<file path="src/rtl/fd_pipe_reg_pkg.sv">
`default_nettype none
// ============================================================================
//  Module      : fd_pipe_reg_pkg
//  Description : Shared constants and types for the F/D pipeline register.
//                The address map and exception codes here are the same
//                values CP0 uses, so the two blocks agree on where the
//                machine restarts after reset and after an exception.
//  Contents    : c_RESET_ADDR, c_HANDLER_ADDR, c_IM_LO, c_IM_HI,
//                c_EXC_NONE, c_EXC_ADEL, fd_action_e, fd_stage_t,
//                fd_select_action(), fd_bubble()
//  Revision    : 1.0 - initial release
// ============================================================================
package fd_pipe_reg_pkg;

    // Address map
    localparam logic [31:0] c_RESET_ADDR   = 32'h0000_3000;
    localparam logic [31:0] c_HANDLER_ADDR = 32'h0000_4180;
    localparam logic [31:0] c_IM_LO        = 32'h0000_3000;
    localparam logic [31:0] c_IM_HI        = 32'h0000_6FFC;

    // Exception codes
    localparam logic [4:0]  c_EXC_NONE     = 5'd0;
    localparam logic [4:0]  c_EXC_ADEL     = 5'd4;

    // What the register does on a given edge when reset is not asserted.
    typedef enum logic [1:0] {
        FD_ACT_LOAD  = 2'd0,
        FD_ACT_HOLD  = 2'd1,
        FD_ACT_FLUSH = 2'd2
    } fd_action_e;

    // Contents of the F/D register as seen by the D stage.
    typedef struct packed {
        logic [31:0] instr;
        logic [31:0] pc;
        logic [4:0]  exc_code;
        logic        bd;
        logic        valid;
    } fd_stage_t;

    // A flush request beats any hold source; only a quiet pipeline loads.
    function automatic fd_action_e fd_select_action(
        input logic req,
        input logic hold
    );
        fd_action_e act;
        act = FD_ACT_LOAD;
        if (req) begin
            act = FD_ACT_FLUSH;
        end else if (hold) begin
            act = FD_ACT_HOLD;
        end
        return act;
    endfunction

    // An empty slot parked at a known PC. Reset and flush differ only in
    // the PC, which keeps the macro-PC defined while the next fetch is in F.
    function automatic fd_stage_t fd_bubble(input logic [31:0] pc);
        fd_stage_t s;
        s.instr    = 32'h0000_0000;
        s.pc       = pc;
        s.exc_code = c_EXC_NONE;
        s.bd       = 1'b0;
        s.valid    = 1'b0;
        return s;
    endfunction

endpackage
`default_nettype wire

</file>
<file path="src/rtl/fd_fetch_exc_chk.sv">
`default_nettype none
// ============================================================================
//  Module      : fd_fetch_exc_chk
//  Description : Fetch address error (AdEL) detector. Purely combinational.
//                A fetch faults when the PC is not word aligned or lies
//                outside the instruction memory window [IM_LO, IM_HI].
//                The comparisons are plain unsigned 32-bit compares, so an
//                address near the top of the space never wraps into range.
//  Parameters  : IM_LO  - lowest legal fetch address
//                IM_HI  - highest legal fetch address (inclusive)
//  Ports       : i_pc   in  32  F-stage fetch address
//                o_adel out  1  1 = fetch address error
//  Revision    : 1.0 - initial release
// ============================================================================
module fd_fetch_exc_chk
    import fd_pipe_reg_pkg::*;
#(
    parameter logic [31:0] IM_LO = c_IM_LO,
    parameter logic [31:0] IM_HI = c_IM_HI
) (
    input  logic [31:0] i_pc,
    output logic        o_adel
);

    logic w_misaligned;
    logic w_below;
    logic w_above;

    assign w_misaligned = (i_pc[1:0] != 2'b00);
    assign w_below      = (i_pc < IM_LO);
    assign w_above      = (i_pc > IM_HI);

    assign o_adel = w_misaligned | w_below | w_above;

endmodule
`default_nettype wire

</file>
<file path="src/rtl/fd_pipe_reg.sv">
`default_nettype none
// ============================================================================
//  Module      : fd_pipe_reg
//  Description : F/D pipeline register sitting directly after the PC/fetch
//                stage. Captures the fetched word, its PC, any fetch
//                exception and the branch-delay-slot flag for the D stage.
//                Edge priority: reset > Req (flush) > hold > load.
//                Holding freezes every output; the bubble for a stall is
//                inserted further down the pipe, not here.
//  Optional    : FD_PERF_CNT_EN - when defined, adds perf_fetch_cnt and
//                perf_hold_cnt (load / hold cycle counters, cleared by
//                reset only, wrapping modulo 2^32).
//  Ports       : clk        in   1   clock
//                reset      in   1   synchronous active-high reset
//                stall      in   1   hazard stall, hold
//                BUSY       in   1   mult/div busy, hold
//                start      in   1   mult/div start, hold
//                Req        in   1   CP0 request, flush
//                pc_F       in  32   fetch address
//                instr_F    in  32   fetched word
//                is_jb_D    in   1   instruction in D is a branch/jump
//                instr_D    out 32   instruction to decode (0 if bubble/fault)
//                pc_D       out 32   PC of instr_D
//                exc_code_D out  5   pending exception code (0 = none)
//                bd_D       out  1   instr_D is in a delay slot
//                valid_D    out  1   1 = real instruction
//                perf_fetch_cnt out 32  (FD_PERF_CNT_EN only)
//                perf_hold_cnt  out 32  (FD_PERF_CNT_EN only)
//  Revision    : 1.0 - initial release
// ============================================================================
module fd_pipe_reg
    import fd_pipe_reg_pkg::*;
#(
    parameter logic [31:0] RESET_ADDR   = c_RESET_ADDR,
    parameter logic [31:0] HANDLER_ADDR = c_HANDLER_ADDR,
    parameter logic [31:0] IM_LO        = c_IM_LO,
    parameter logic [31:0] IM_HI        = c_IM_HI,
    parameter logic [4:0]  EXC_ADEL     = c_EXC_ADEL
) (
    input  logic        clk,
    input  logic        reset,
    input  logic        stall,
    input  logic        BUSY,
    input  logic        start,
    input  logic        Req,
    input  logic [31:0] pc_F,
    input  logic [31:0] instr_F,
    input  logic        is_jb_D,
    output logic [31:0] instr_D,
    output logic [31:0] pc_D,
    output logic [4:0]  exc_code_D,
    output logic        bd_D,
    output logic        valid_D
`ifdef FD_PERF_CNT_EN
    ,
    output logic [31:0] perf_fetch_cnt,
    output logic [31:0] perf_hold_cnt
`endif
);

    fd_stage_t  r_stage;
    fd_stage_t  w_next;
    fd_action_e w_action;
    logic       w_hold;
    logic       w_adel;

    // Any of the three stall sources freezes the register.
    assign w_hold   = stall | BUSY | start;
    assign w_action = fd_select_action(Req, w_hold);

    fd_fetch_exc_chk #(
        .IM_LO (IM_LO),
        .IM_HI (IM_HI)
    ) u_exc_chk (
        .i_pc   (pc_F),
        .o_adel (w_adel)
    );

    always_comb begin
        w_next = r_stage;
        case (w_action)
            FD_ACT_FLUSH: begin
                w_next = fd_bubble(HANDLER_ADDR);
            end
            FD_ACT_HOLD: begin
                w_next = r_stage;
            end
            FD_ACT_LOAD: begin
                w_next.pc    = pc_F;
                w_next.bd    = is_jb_D;
                w_next.valid = 1'b1;
                // A faulting fetch still occupies the slot (valid) so CP0
                // sees the exception with the correct PC; the word itself
                // is replaced by a nop so decode does nothing with it.
                if (w_adel) begin
                    w_next.instr    = 32'h0000_0000;
                    w_next.exc_code = EXC_ADEL;
                end else begin
                    w_next.instr    = instr_F;
                    w_next.exc_code = c_EXC_NONE;
                end
            end
            default: begin
                w_next = r_stage;
            end
        endcase
    end

    always_ff @(posedge clk) begin
        if (reset) begin
            r_stage <= fd_bubble(RESET_ADDR);
        end else begin
            r_stage <= w_next;
        end
    end

    assign instr_D    = r_stage.instr;
    assign pc_D       = r_stage.pc;
    assign exc_code_D = r_stage.exc_code;
    assign bd_D       = r_stage.bd;
    assign valid_D    = r_stage.valid;

`ifdef FD_PERF_CNT_EN
    logic [31:0] r_perf_fetch_cnt;
    logic [31:0] r_perf_hold_cnt;

    // Flush cycles count as neither load nor hold, and Req does not clear
    // the counters: they describe the whole run since reset.
    always_ff @(posedge clk) begin
        if (reset) begin
            r_perf_fetch_cnt <= 32'd0;
            r_perf_hold_cnt  <= 32'd0;
        end else begin
            if (w_action == FD_ACT_LOAD) begin
                r_perf_fetch_cnt <= r_perf_fetch_cnt + 32'd1;
            end
            if (w_action == FD_ACT_HOLD) begin
                r_perf_hold_cnt <= r_perf_hold_cnt + 32'd1;
            end
        end
    end

    assign perf_fetch_cnt = r_perf_fetch_cnt;
    assign perf_hold_cnt  = r_perf_hold_cnt;
`endif

endmodule
`default_nettype wire
</file>
<file path="config.mk">
export PLATFORM = ihp-sg13g2
export DESIGN_NAME = fd_pipe_reg
export DESIGN_NICKNAME = d
export VERILOG_FILES = /design/src/rtl/fd_pipe_reg_pkg.sv /design/src/rtl/fd_fetch_exc_chk.sv /design/src/rtl/fd_pipe_reg.sv
export SDC_FILE = /design/constraint.sdc
export NUM_CORES = 1
export LEC_CHECK = 0
export BUFFER_PORTS_ARGS = -buffer_cell sg13g2_buf_2
export CAP_MARGIN = 20
export CORE_MARGIN = 22
export CORE_UTILIZATION = 43
export DETAILED_ROUTE_END_ITERATION = 6
export GPL_TIMING_DRIVEN = 0
export PLACE_DENSITY = 0.88
export SLEW_MARGIN = 20
export SYNTH_ARGS = -nofsm -noshare
export SYNTH_HDL_FRONTEND = slang
export SYNTH_SLANG_ARGS = --single-unit
</file>
<file path="constraint.sdc">
create_clock -name clk -period 1.25 [get_ports clk]
set_clock_uncertainty 0.2 [all_clocks]
set_input_delay 0.1875 -clock clk [delete_from_list [all_inputs] [get_ports clk]]
set_output_delay 0.1875 -clock clk [all_outputs]
set_load 0.01 [all_outputs]
</file>
==> summary.txt, run 1 <==
Routing
  – ANT nets after route: 0
  – Metal3 WL: approximately 6500 µm
  – Iter 0 DRT Violations: 192
  – DR pass1 iterations: 4
  – Final WL: ~16000 µm
  – Drc violations: 0
  – Routed WL per cell: roughly 27 µm
  – Total number of vias: 3111
  – Routed Metal2 length: between 8000 and 9000 µm
  – Metal4 WL: ~850 µm
  – Vias per cell: between 5 and 6

Power and ir drop
  – Peak supply drop: about 9.5 mV
  – Pwr dens: slightly below 600 nW/µm²
  – Lkg Pwr: ~0.26 µW

Placement
  – DP Cell Count: 500
  – Pre-CTS setup slack: -509 ps
  – Post-DP HPWL: ~11000 µm
  – PortBufs: 137
  – RePlAce Congestion: between 0.6 and 0.7

STA
  – Slew @ Worst Pin: ~220 ps
  – Final hold violation count: 0
  – Max-slew headroom: 0.913
  – Final worst path period need: 1170 ps
  – Slew Limit Fails: 0
  – Worst hold margin: about 19 ps
  – Max Clk Rate: 854 MHz
  – Max-fanout violation count: 1
  – Final cycle utilization of the critical path: 0.937
  – RSZ-0062 raised after global routing: false
  – Count of final setup violators: 0
  – Final worst-path setup slack: slightly below 80 ps

Synthesis
  – Top cells by area, synth: dfrbpq_1, a22oi_1, o21ai_1
  – Synthesized area per cell: between 15 and 20 µm²
  – Cells after Synth: 278
  – Biggest area consumer among synthesized cells: dfrbpq_1
  – Unique cell type count in the Yosys netlist: 20
  – Share of the synthesized area in the top cell type: 0.655
  – Combinational family with the most area after synthesis: compound AO/OA/AOI/OAI gates
  – Sequential element share of the synthesized area: 0.655
  – Synth Register Bits: 67
  – Post-synthesis xor/xnor area fraction: 0.00290
  – Mapped cell area: 5010 µm²
  – Simple-gate share of the synthesized area: 0.131
  – Post-synthesis compound-gate area fraction: 0.134
  – Synth Warn #: 1
  – Post-synthesis mux area share: 0

Critical path
  – R2r setup slk: around 90 ps
  – Crit path max-delay cell type: nor4_1
  – Crit Path Class: in2reg
  – CP peak stage delay: roughly 170 ps
  – Reg-to-reg critical path startpoint: exc_code_D[2]
  – Setup crit end kind: flip-flop
  – Worst path cell trace: buf_2 > nor4_1 > and2_1 > nand4_1 > buf_4 > buf_8 > buf_2 > o21ai_1
  – FF-to-FF path depth: 4
  – Crit path launch type: primary input
  – WP data arrival: about 1200 ps
  – Crit path from: pc_F[19]
  – Worst R2R End: exc_code_D[2]
  – Most frequent CP cell: buf_2
  – CP Data Required Time: ~1200 ps
  – Critical path fanouts, max: 8

Global routing
  – Total grt overflow: 0
  – First-pass GRT wire length: 24000 µm
  – Largest net degree at the start of global routing: 17
  – Initial antenna violation count: 0
  – Gr usage total: 0.0960
  – Number of global-route vias before repair: 3133

Worst hold path
  – Hold Path Class: in2reg
  – Min-Delay Endpoint: pc_D[0]
  – Hold depth: 4
  – Hold path startpoint: Req

Floorplan
  – Core Area: about 11000 µm²
  – Die width: 152 µm
  – Die H: 152 µm
  – Row count: 28
  – Die area: about 23000 µm²
  – Well tap count: 0
  – Top Ports: between 100 and 150
  – Starting Density: 0.440

Layout
  – Non-filler cells, final: 600
  – Multi-input gate area: around 1400 µm²
  – NumNets Final: 660
  – Layout area overhead: 70.8%
  – Layout cell share with drive strength beyond 1: 0.282
  – Register Area: 3280 µm²
  – Diode count: 0
  – Fill cells: about 450

Run
  – MaxCap Viol Count: 0

Clocking
  – Worst-Skew Late Latency: 330 ps
  – Clk buf depth: 2
  – Htree depth: 4
  – Clock sink total: 67
  – Clk slew on worst S/H paths: about 30 ps
  – Root Driver: buf_4
  – CTS tree: built
  – CTS buffer count: 17

Outcome
  – Failing checks: fanout limit
  – Status: complete, but fails checks
## how the worst max path moves through the flow
stage,end,slack (ps),depth (start not counted)
global route,instr_D[0],20,7
floorplan,instr_D[10],8,6
global placement,instr_D[19],-300,7
finish,instr_D[16],80,8
detailed placement,instr_D[15],-510,8
CTS,instr_D[16],8,8
## through the flow
| step | instance area, µm² | TNS [ps] | util | power (µW) |
|---|---|---|---|---|
| after floorplan | 5560 | 0 | - | 3050 |
| after global placement | 6800 | -12700 | 0.598 | 3170 |
| after detailed placement | 6920 | -20230 | 0.608 | 3190 |
| after CTS | 8520 | 0 | 0.749 | 4940 |
| after global routing | 8560 | 0 | 0.752 | 5080 |
| final | 8560 | 0 | 0.752 | 4940 |
## synth_stat cells, drive strengths merged
cell     n
tielo    1
nand2   33
nand4    2
a21o     1
tiehi    1
nor2    30
inv     39
dfrbpq  67
nor3     4
xnor2    1
and2     3
nand2b   2
o21ai   32
a22oi   30
a221oi   3
nor4     7
nor2b    1
buf     21
## power by group
| part | switching, µW | internal [µW] | total (µW) |
|---|---|---|---|
| sequential | 8.81 | 2920 | 2930 |
| combinational | 163 | 215 | 378 |
| clock | 630 | 994 | 1620 |
| total | 802 | 4130 | 4940 |
## layer usage
metal   part of all wire  vias up  track usage
Metal4             0.052        0      0.00296
Metal2              0.55     1452        0.262
Metal5                 0        -            0
Metal1                 -     1531            -
Metal3              0.40      128        0.135
## critical path, delay by kind of cell
family / cells / cell delay, ps
AND/OR/NAND/NOR: 3 / 440
buffers and inverters: 4 / 390
AO/OA/AOI/OAI: 1 / 130
## placed cells by master, fill, tap and decap left out, types with 3 or more instances in the layout
cell             n
tielo            4
a221oi_1         3
nor4_1           5
buf_8           19
inv_1           52
buf_2          143
nand2_1         33
and2_1           3
buf_1           28
dlygate4sd3_1   69
a22oi_1         30
tiehi           67
dfrbpq_1        67
o21ai_1         32
nor2_1          29
## area by class of cell
class / instances / area share
multi-input cells: 149 / 0.160
inverters: 39 / 0.0248
clock inverters: 13 / 0.00827
flip-flops and latches: 67 / 0.384
repair buffers: 223 / 0.293
tie cells: 71 / 0.0602
plain buffers: 21 / 0.0244
clock buffers: 17 / 0.0458
## state kept, by name, summed over array words and instances, names as in the netlist
signal	count
bd_D	1
valid_D	1
instr_D	32
pc_D	32
exc_code_D	1
## logic make-up (layout without fill, tap and decap cells)
kind of cell / count (synthesis) / in the layout
simple gates: 82 / 82
flops: 67 / 67
compound gates: 66 / 66
buf+inv: 60 / 313
other cells: 2 / 71
xor+xnor: 1 / 1
## timing repair
item | 4_1_cts | 5_1_grt
hold buffers | 69 | 0
endpoints found under the setup margin | 24 | 38
pin swaps | 1 | 2
endpoints found under the hold margin | 67 | 0
setup buffers | 1 | 0
resized for setup | 2 | 9
No activity file was read; power rests on OpenSTA's default activity.
==> inputs of run 2 (changes only) <==
- CORE_UTILIZATION: 43 -> 44
- SYNTH_HIERARCHICAL: not set -> 1
==> summary.txt, run 2 <==
Clocking
  – Clk slew on worst S/H paths: 30 ps (about the same)
  – Htree depth: 4 (unchanged)
  – Worst-Skew Late Latency: 320 ps (about the same)
  – Clock sink total: 67 (unchanged)
  – Clk buf depth: 2 (unchanged)
  – CTS buffer count: 17 (unchanged)
  – Root Driver: buf_4
  – CTS tree: built

STA
  – Setup Total Neg Slack: 0 ps (unchanged)
  – Slew Limit Fails: 0 (unchanged)
  – Final cycle utilization of the critical path: 0.982 (+0.0450)
  – Slew @ Worst Pin: 190 ps (-28.4 ps)
  – Worst hold margin: 42.1 ps (+23.3 ps)
  – Max-slew headroom: 0.924 (+0.0113)
  – Final worst path period need: 1230 ps (+56.2 ps)
  – Final worst-path setup slack: 22.9 ps (-56.2 ps)
  – Count of final setup violators: 0 (unchanged)
  – RSZ-0062 raised after global routing: true
  – Max-fanout violation count: 1 (unchanged)
  – Max Clk Rate: 815 MHz (-4.6%)
  – Final hold violation count: 0 (unchanged)

Synthesis
  – Synthesized area per cell: 17.5 µm² (-3.0%)
  – Count leader, synth: dfrbpq_1
  – Share of the synthesized area in the top cell type: 0.609 (-0.0458)
  – Synth Register Bits: 67 (unchanged)
  – Biggest area consumer among synthesized cells: dfrbpq_1
  – Unique cell type count in the Yosys netlist: 24 (+20%)
  – Mapped cell area: 5390 µm² (+7.5%)
  – Most common flop cell mapped by yosys: dfrbpq_1
  – Sequential element share of the synthesized area: 0.609 (-0.0458)
  – Cells after Synth: 308 (+11%)
  – Top cells by count, synth: dfrbpq_1, inv_1, o21ai_1, nand3_1, buf_1
  – Top cells by area, synth: dfrbpq_1, o21ai_1, nand3_1
  – Synth Warn #: 4 (+3)

Critical path
  – Crit path max-delay cell type: dlygate4sd3_1
  – Crit Path Class: in2reg
  – Crit path launch type: primary input
  – CP peak stage delay: 450 ps (+280 ps)
  – Critical path fanouts, max: 5 (-3)
  – Crit path max-delay family: buffers and inverters
  – FF-to-FF path depth: 3 (-1)
  – Reg-to-reg critical path startpoint: pc_D[7]
  – CP endpoint: pc_D[7]
  – R2r setup slk: 170 ps (+80 ps)
  – Setup crit end kind: flip-flop
  – Worst path cell trace: buf_2 > dlygate4sd3_1 > nor3_1 > dlygate4sd3_1
  – WP buf/inv: 3 (-1)
  – Most frequent CP cell: dlygate4sd3_1
  – WP depth: 4 (-4)
  – WP data arrival: 1240 ps (+80 ps)
  – Worst R2R End: pc_D[7]
  – Crit path from: reset
  – CP Data Required Time: 1260 ps (+20 ps)

Placement
  – Post-DP HPWL: 11400 µm (+2.5%)
  – Pre-CTS setup slack: -478 ps (+31.0 ps)
  – PortBufs: 137 (unchanged)
  – RePlAce Congestion: 0.574 (-5.0%)

Routing
  – Vias per cell: 5.02 (-3.2%)
  – Total number of vias: 3201 (+2.9%)
  – Iter 0 DRT Violations: 197 (+2.6%)
  – Final WL: 16400 µm (+0.85%)
  – DR pass1 iterations: 4 (unchanged)
  – Drc violations: 0 (unchanged)
  – ANT nets after route: 0 (unchanged)
  – Routed WL per cell: 25.7 µm (-5.2%)

Layout
  – Layout cell share with drive strength beyond 1: 0.282 (+0.000465)
  – Diode count: 0 (unchanged)
  – Layout area overhead: 68.4%
  – Commonest cells after routing, fill and taps aside: buf_2, inv_1, dlygate4sd3_1
  – Commonest non-fill, non-tap cell in the layout: buf_2
  – NumNets Final: 698 (+5.8%)

Power and ir drop
  – Peak supply drop: 9.77 mV (+3.3%)
  – Lkg Pwr: 0.272 µW (+5.1%)
  – Pwr dens: 547 nW/µm² (-5.1%)

Outcome
  – Failing checks: fanout limit
  – Status: complete, but fails checks

Run
  – MaxCap Viol Count: 0 (unchanged)

Global routing
  – Gr usage total: 0.0927 (-0.00326)
  – Total grt overflow: 0 (unchanged)
  – Initial antenna violation count: 0 (unchanged)
  – First-pass GRT wire length: 24400 µm (+1.5%)
  – Number of global-route vias before repair: 3328 (+6.2%)
  – Largest net degree at the start of global routing: 17 (unchanged)

Floorplan
  – Die width: 155 µm (+1.8%)
  – Die H: 155 µm (+1.8%)
  – Core Area: 12100 µm² (+6.3%)
  – Well tap count: 0 (unchanged)
  – Die area: 23900 µm² (+3.6%)
  – Row count: 29 (+3.6%)
  – Top Ports: 142 (unchanged)
  – Starting Density: 0.445 (+0.00476)

Worst hold path
  – Hold Path Class: in2reg
## run 2: cell count changes in the layout (fill, tap and decap cells not counted), moves of 24 or more
cell / previous run / this run
a22oi_1: 30 / 0
inv_1: 52 / 76
nand2_1: 33 / 1
nand3_1: 0 / 61
nor2_1: 29 / 0
o21ai_1: 32 / 62
## run 2: cell families after synthesis
group,synth area share
flops,0.609
buf+inv,0.120
xor+xnor,0.00269
mux,0.00674
simple gates,0.149
compound gates,0.109
other cells,0.00269
## run 2: through the flow
step | instances | area, µm² | power (µW) | utilization
after global placement | 514 | 7130 | 3200 | 0.589
after floorplan | 377 | 5890 | 3070 | -
after detailed placement | 535 | 7280 | 3220 | 0.602
after CTS | 636 | 8920 | 4950 | 0.737
after global routing | 638 | 9070 | 5120 | 0.750
final | 638 | 9070 | 4970 | 0.750
## run 2: how the worst min path moves through the flow
stage | startpoint | to | slack, ps | cells past startpoint
2_1_floorplan | reset | pc_D[14] | 50 | 1
3_3_place_gp | instr_D[24] | instr_D[24] | 80 | 2
3_5_place_dp | instr_D[0] | instr_D[0] | 80 | 2
4_1_cts | reset | pc_D[10] | 40 | 6
5_1_grt | reset | pc_D[10] | 40 | 6
6_report | reset | bd_D | 40 | 6
## run 2: timing repair
item                                   in CTS  in global routing
setup buffers                               2                  2
endpoints found under the hold margin      65                  0
pin swaps                                   1                  6
setup endpoints to repair                  32                 32
cloned                                      0                  0
gates resized for setup                    10                 12
hold buffers                               69                  0
## run 2: final cells by class
type / instances / area, µm²
plain buffers: 26 / 305
clock buffers: 17 / 392
clock inverters: 13 / 70.8
fillers: 511 / 3030
inverters: 63 / 343
multi-input cells: 150 / 1460
flip-flops and latches: 67 / 3280
tie cells: 71 / 515
repair buffers: 231 / 2700
## run 2: per-layer routing
layer / track usage / wire length (µm) / share of wire
Metal4: 0 / 342 / 0.021
Metal3: 0.132 / 6550 / 0.40
Metal2: 0.254 / 9520 / 0.58
Metal5: 0 / 7 / 0.00043
## run 2: report_power, final
part           internal, µW  total [µW]  switching (µW)
Sequential             2920        2930            8.33
Combinational           242         419             177
Clock                   994        1610             620
Total                  4160        4970             806
## run 2: worst min-delay path: stages
cell	delay, ps
buf_2	70
nor2_2	30
buf_4	70
buf_1	80
nand3_1	50
o21ai_1	40
==> inputs of run 3 (changes only) <==
--- a/config.mk
+++ b/config.mk
@@ -13,4 +13,5 @@
 export GPL_TIMING_DRIVEN = 0
 export PLACE_DENSITY = 0.88
+export SKIP_LAST_GASP = 1
 export SLEW_MARGIN = 20
 export SYNTH_ARGS = -nofsm -noshare
==> constraint.sdc (replaced) <==
create_clock -name clk -period 1.25 [get_ports clk]
set_clock_uncertainty 0.2 [all_clocks]
set_input_delay 0.0625 -clock clk [delete_from_list [all_inputs] [get_ports clk]]
set_output_delay 0.0625 -clock clk [all_outputs]
set_load 0.01 [all_outputs]
==> summary.txt, run 3 (synthesis results as in run 2) <==
Global routing
  – First-pass GRT wire length: 23000 µm (-5.9%)
  – Number of global-route vias before repair: 3243 (-2.6%)
  – Largest net degree at the start of global routing: 17 (unchanged)
  – Initial antenna violation count: 0 (unchanged)
  – Total grt overflow: 0 (unchanged)
  – Gr usage total: 0.0889 (-0.00381)

Power and ir drop
  – Pwr dens: 572 nW/µm² (+4.5%)
  – Clock power share: 0.330 (+0.005)
  – Comb pwr share: 0.074 (-0.010)
  – Lkg Pwr: 0.287 µW (+5.5%)
  – Pint: 4120 µW (-1.0%)
  – Psw: 798 µW (-1.0%)
  – Peak supply drop: 4.83 mV (-51%)
  – Sequential fraction of design power: 0.597 (+0.006)
  – Switching Fraction: 0.162 (about the same)

STA
  – Max-slew headroom: 0.923 (-0.00161)
  – Slew Limit Fails: 0 (unchanged)
  – Final cycle utilization of the critical path: 0.948 (-0.0335)
  – Count of final setup violators: 0 (unchanged)
  – Final hold violation count: 20 (+20)
  – Max-fanout violation count: 1 (unchanged)
  – Worst hold margin: -298 ps (-340 ps)
  – Slew @ Worst Pin: 194 ps (+4.05 ps)
  – RSZ-0062 raised after global routing: true
  – Final worst path period need: 1190 ps (-41.9 ps)
  – Max Clk Rate: 844 MHz (+3.5%)

Clocking
  – CTS buffer count: 17 (unchanged)
  – Root Driver: buf_4
  – CTS tree: built
  – Clk buf depth: 2 (unchanged)
  – Htree depth: 4 (unchanged)
  – Worst-Skew Late Latency: 330 ps (about the same)
  – Post-CTS Hold Buffers: 51 (-26%)
  – Clk slew on worst S/H paths: 30 ps (about the same)
  – Clock sink total: 67 (unchanged)

Worst hold path
  – Hold Path Class: in2reg

Floorplan
  – Die area: 23900 µm² (unchanged)
  – Die H: 155 µm (unchanged)
  – Well tap count: 0 (unchanged)
  – Die width: 155 µm (unchanged)
  – Core Area: 12100 µm² (unchanged)
  – Top Ports: 142 (unchanged)
  – Row count: 29 (unchanged)
  – Starting Density: 0.445 (unchanged)

Layout
  – NumNets Final: 676 (-3.2%)
  – Design area: 8590 µm² (-5.3%)
  – Commonest non-fill, non-tap cell in the layout: buf_2
  – Layout area overhead: 59.5%
  – Final core utilization: 0.710 (-0.0396)
  – Diode count: 0 (unchanged)
  – Commonest cells after routing, fill and taps aside: buf_2, inv_1, dfrbpq_1, tiehi, o21ai_1
  – Layout cell share with drive strength beyond 1: 0.287 (+0.00521)

Placement
  – Placed Instance Area: 7280 µm² (unchanged)
  – RePlAce Congestion: 0.566 (-1.3%)
  – Post-DP HPWL: 11700 µm (+2.4%)
  – PortBufs: 137 (unchanged)

Routing
  – Routed WL per cell: 24.7 µm (-4.0%)
  – DR pass1 iterations: 4 (unchanged)
  – Final WL: 15200 µm (-7.3%)
  – ANT nets after route: 0 (unchanged)
  – Total number of vias: 3056 (-4.5%)
  – Iter 0 DRT Violations: 153 (-22%)
  – Vias per cell: 4.96 (-1.1%)
  – Drc violations: 0 (unchanged)

Outcome
  – Failing checks: hold timing, fanout limit
  – Status: complete, but fails checks

Critical path
  – Crit path launch type: primary input
  – Setup crit end kind: flip-flop
  – WP data arrival: 1170 ps (-70 ps)
  – CP Data Required Time: 1240 ps (-20 ps)
  – Critical path fanouts, max: 8 (+3)
  – Crit Path Class: in2reg

Run
  – MaxCap Viol Count: 0 (unchanged)
-- run 3: through the flow --
| step | worst slack, ps | hold slack (ps) | total power [µW] | instances | setup TNS [ps] |
|---|---|---|---|---|---|
| final | 64.8 | -298 | 4920 | 616 | 0 |
| after global placement | -90.9 | 27.4 | 3200 | 514 | -2530 |
| after detailed placement | -374 | 32.4 | 3220 | 535 | -11920 |
| after global routing | -16.6 | -325 | 5060 | 616 | -16.6 |
| after CTS | 41.0 | -308 | 4930 | 616 | 0 |
| after floorplan | 117 | -78.8 | 3070 | 377 | 0 |
-- run 3: power groups by stage --
| stage | clock (µW) | combinational, µW | sequential, µW |
|---|---|---|---|
| 3_5_place_dp | 0 | 255 | 2960 |
| 4_1_cts | 1650 | 351 | 2930 |
| 5_1_grt | 1740 | 395 | 2930 |
| 6_report | 1620 | 363 | 2930 |
| 2_1_floorplan | 0 | 106 | 2970 |
| 3_3_place_gp | 0 | 235 | 2960 |
-- run 3: path summary, 6_finish.rpt --
kind	end	slack, ps	start	cells after the start
worst max-delay path	instr_D[26]	60	pc_F[31]	9
worst min-delay path	pc_D[19]	-300	pc_F[19]	3
worst max register to register	pc_D[12]	150	pc_D[12]	3
worst min register to register	instr_D[30]	90	instr_D[30]	2
-- run 3: per-layer routing --
layer	GRT usage	wire, µm	vias to the layer above
Metal1	-	-	1597
Metal3	0.126	6160	96
Metal4	0.00716	752	0
Metal5	0	0	-
Metal2	0.238	8310	1363
-- run 3: cell type report --
type                       count  area [µm²]
fill                         554        3510
sequential                    67        3280
timing repair buffer         209        2240
multi-input combinational    150        1440
tie                           71         515
clock buffer                  17         392
inverter                      63         343
buffer                        26         305
clock inverter                13        70.8
-- run 3: critical path: stages --
cell	delay (ps)
buf_2	70
nor4_2	140
and3_1	160
nand4_1	150
nand3b_1	140
buf_4	120
buf_8	80
buf_2	110
o21ai_1	140
-- run 3: what timing repair did --
item,CTS,global route
cloned,0,0
resized for setup,2,6
setup buffers,0,0
endpoints found under the hold margin,66,20
endpoints found under the setup margin,4,26
pin swaps,0,1
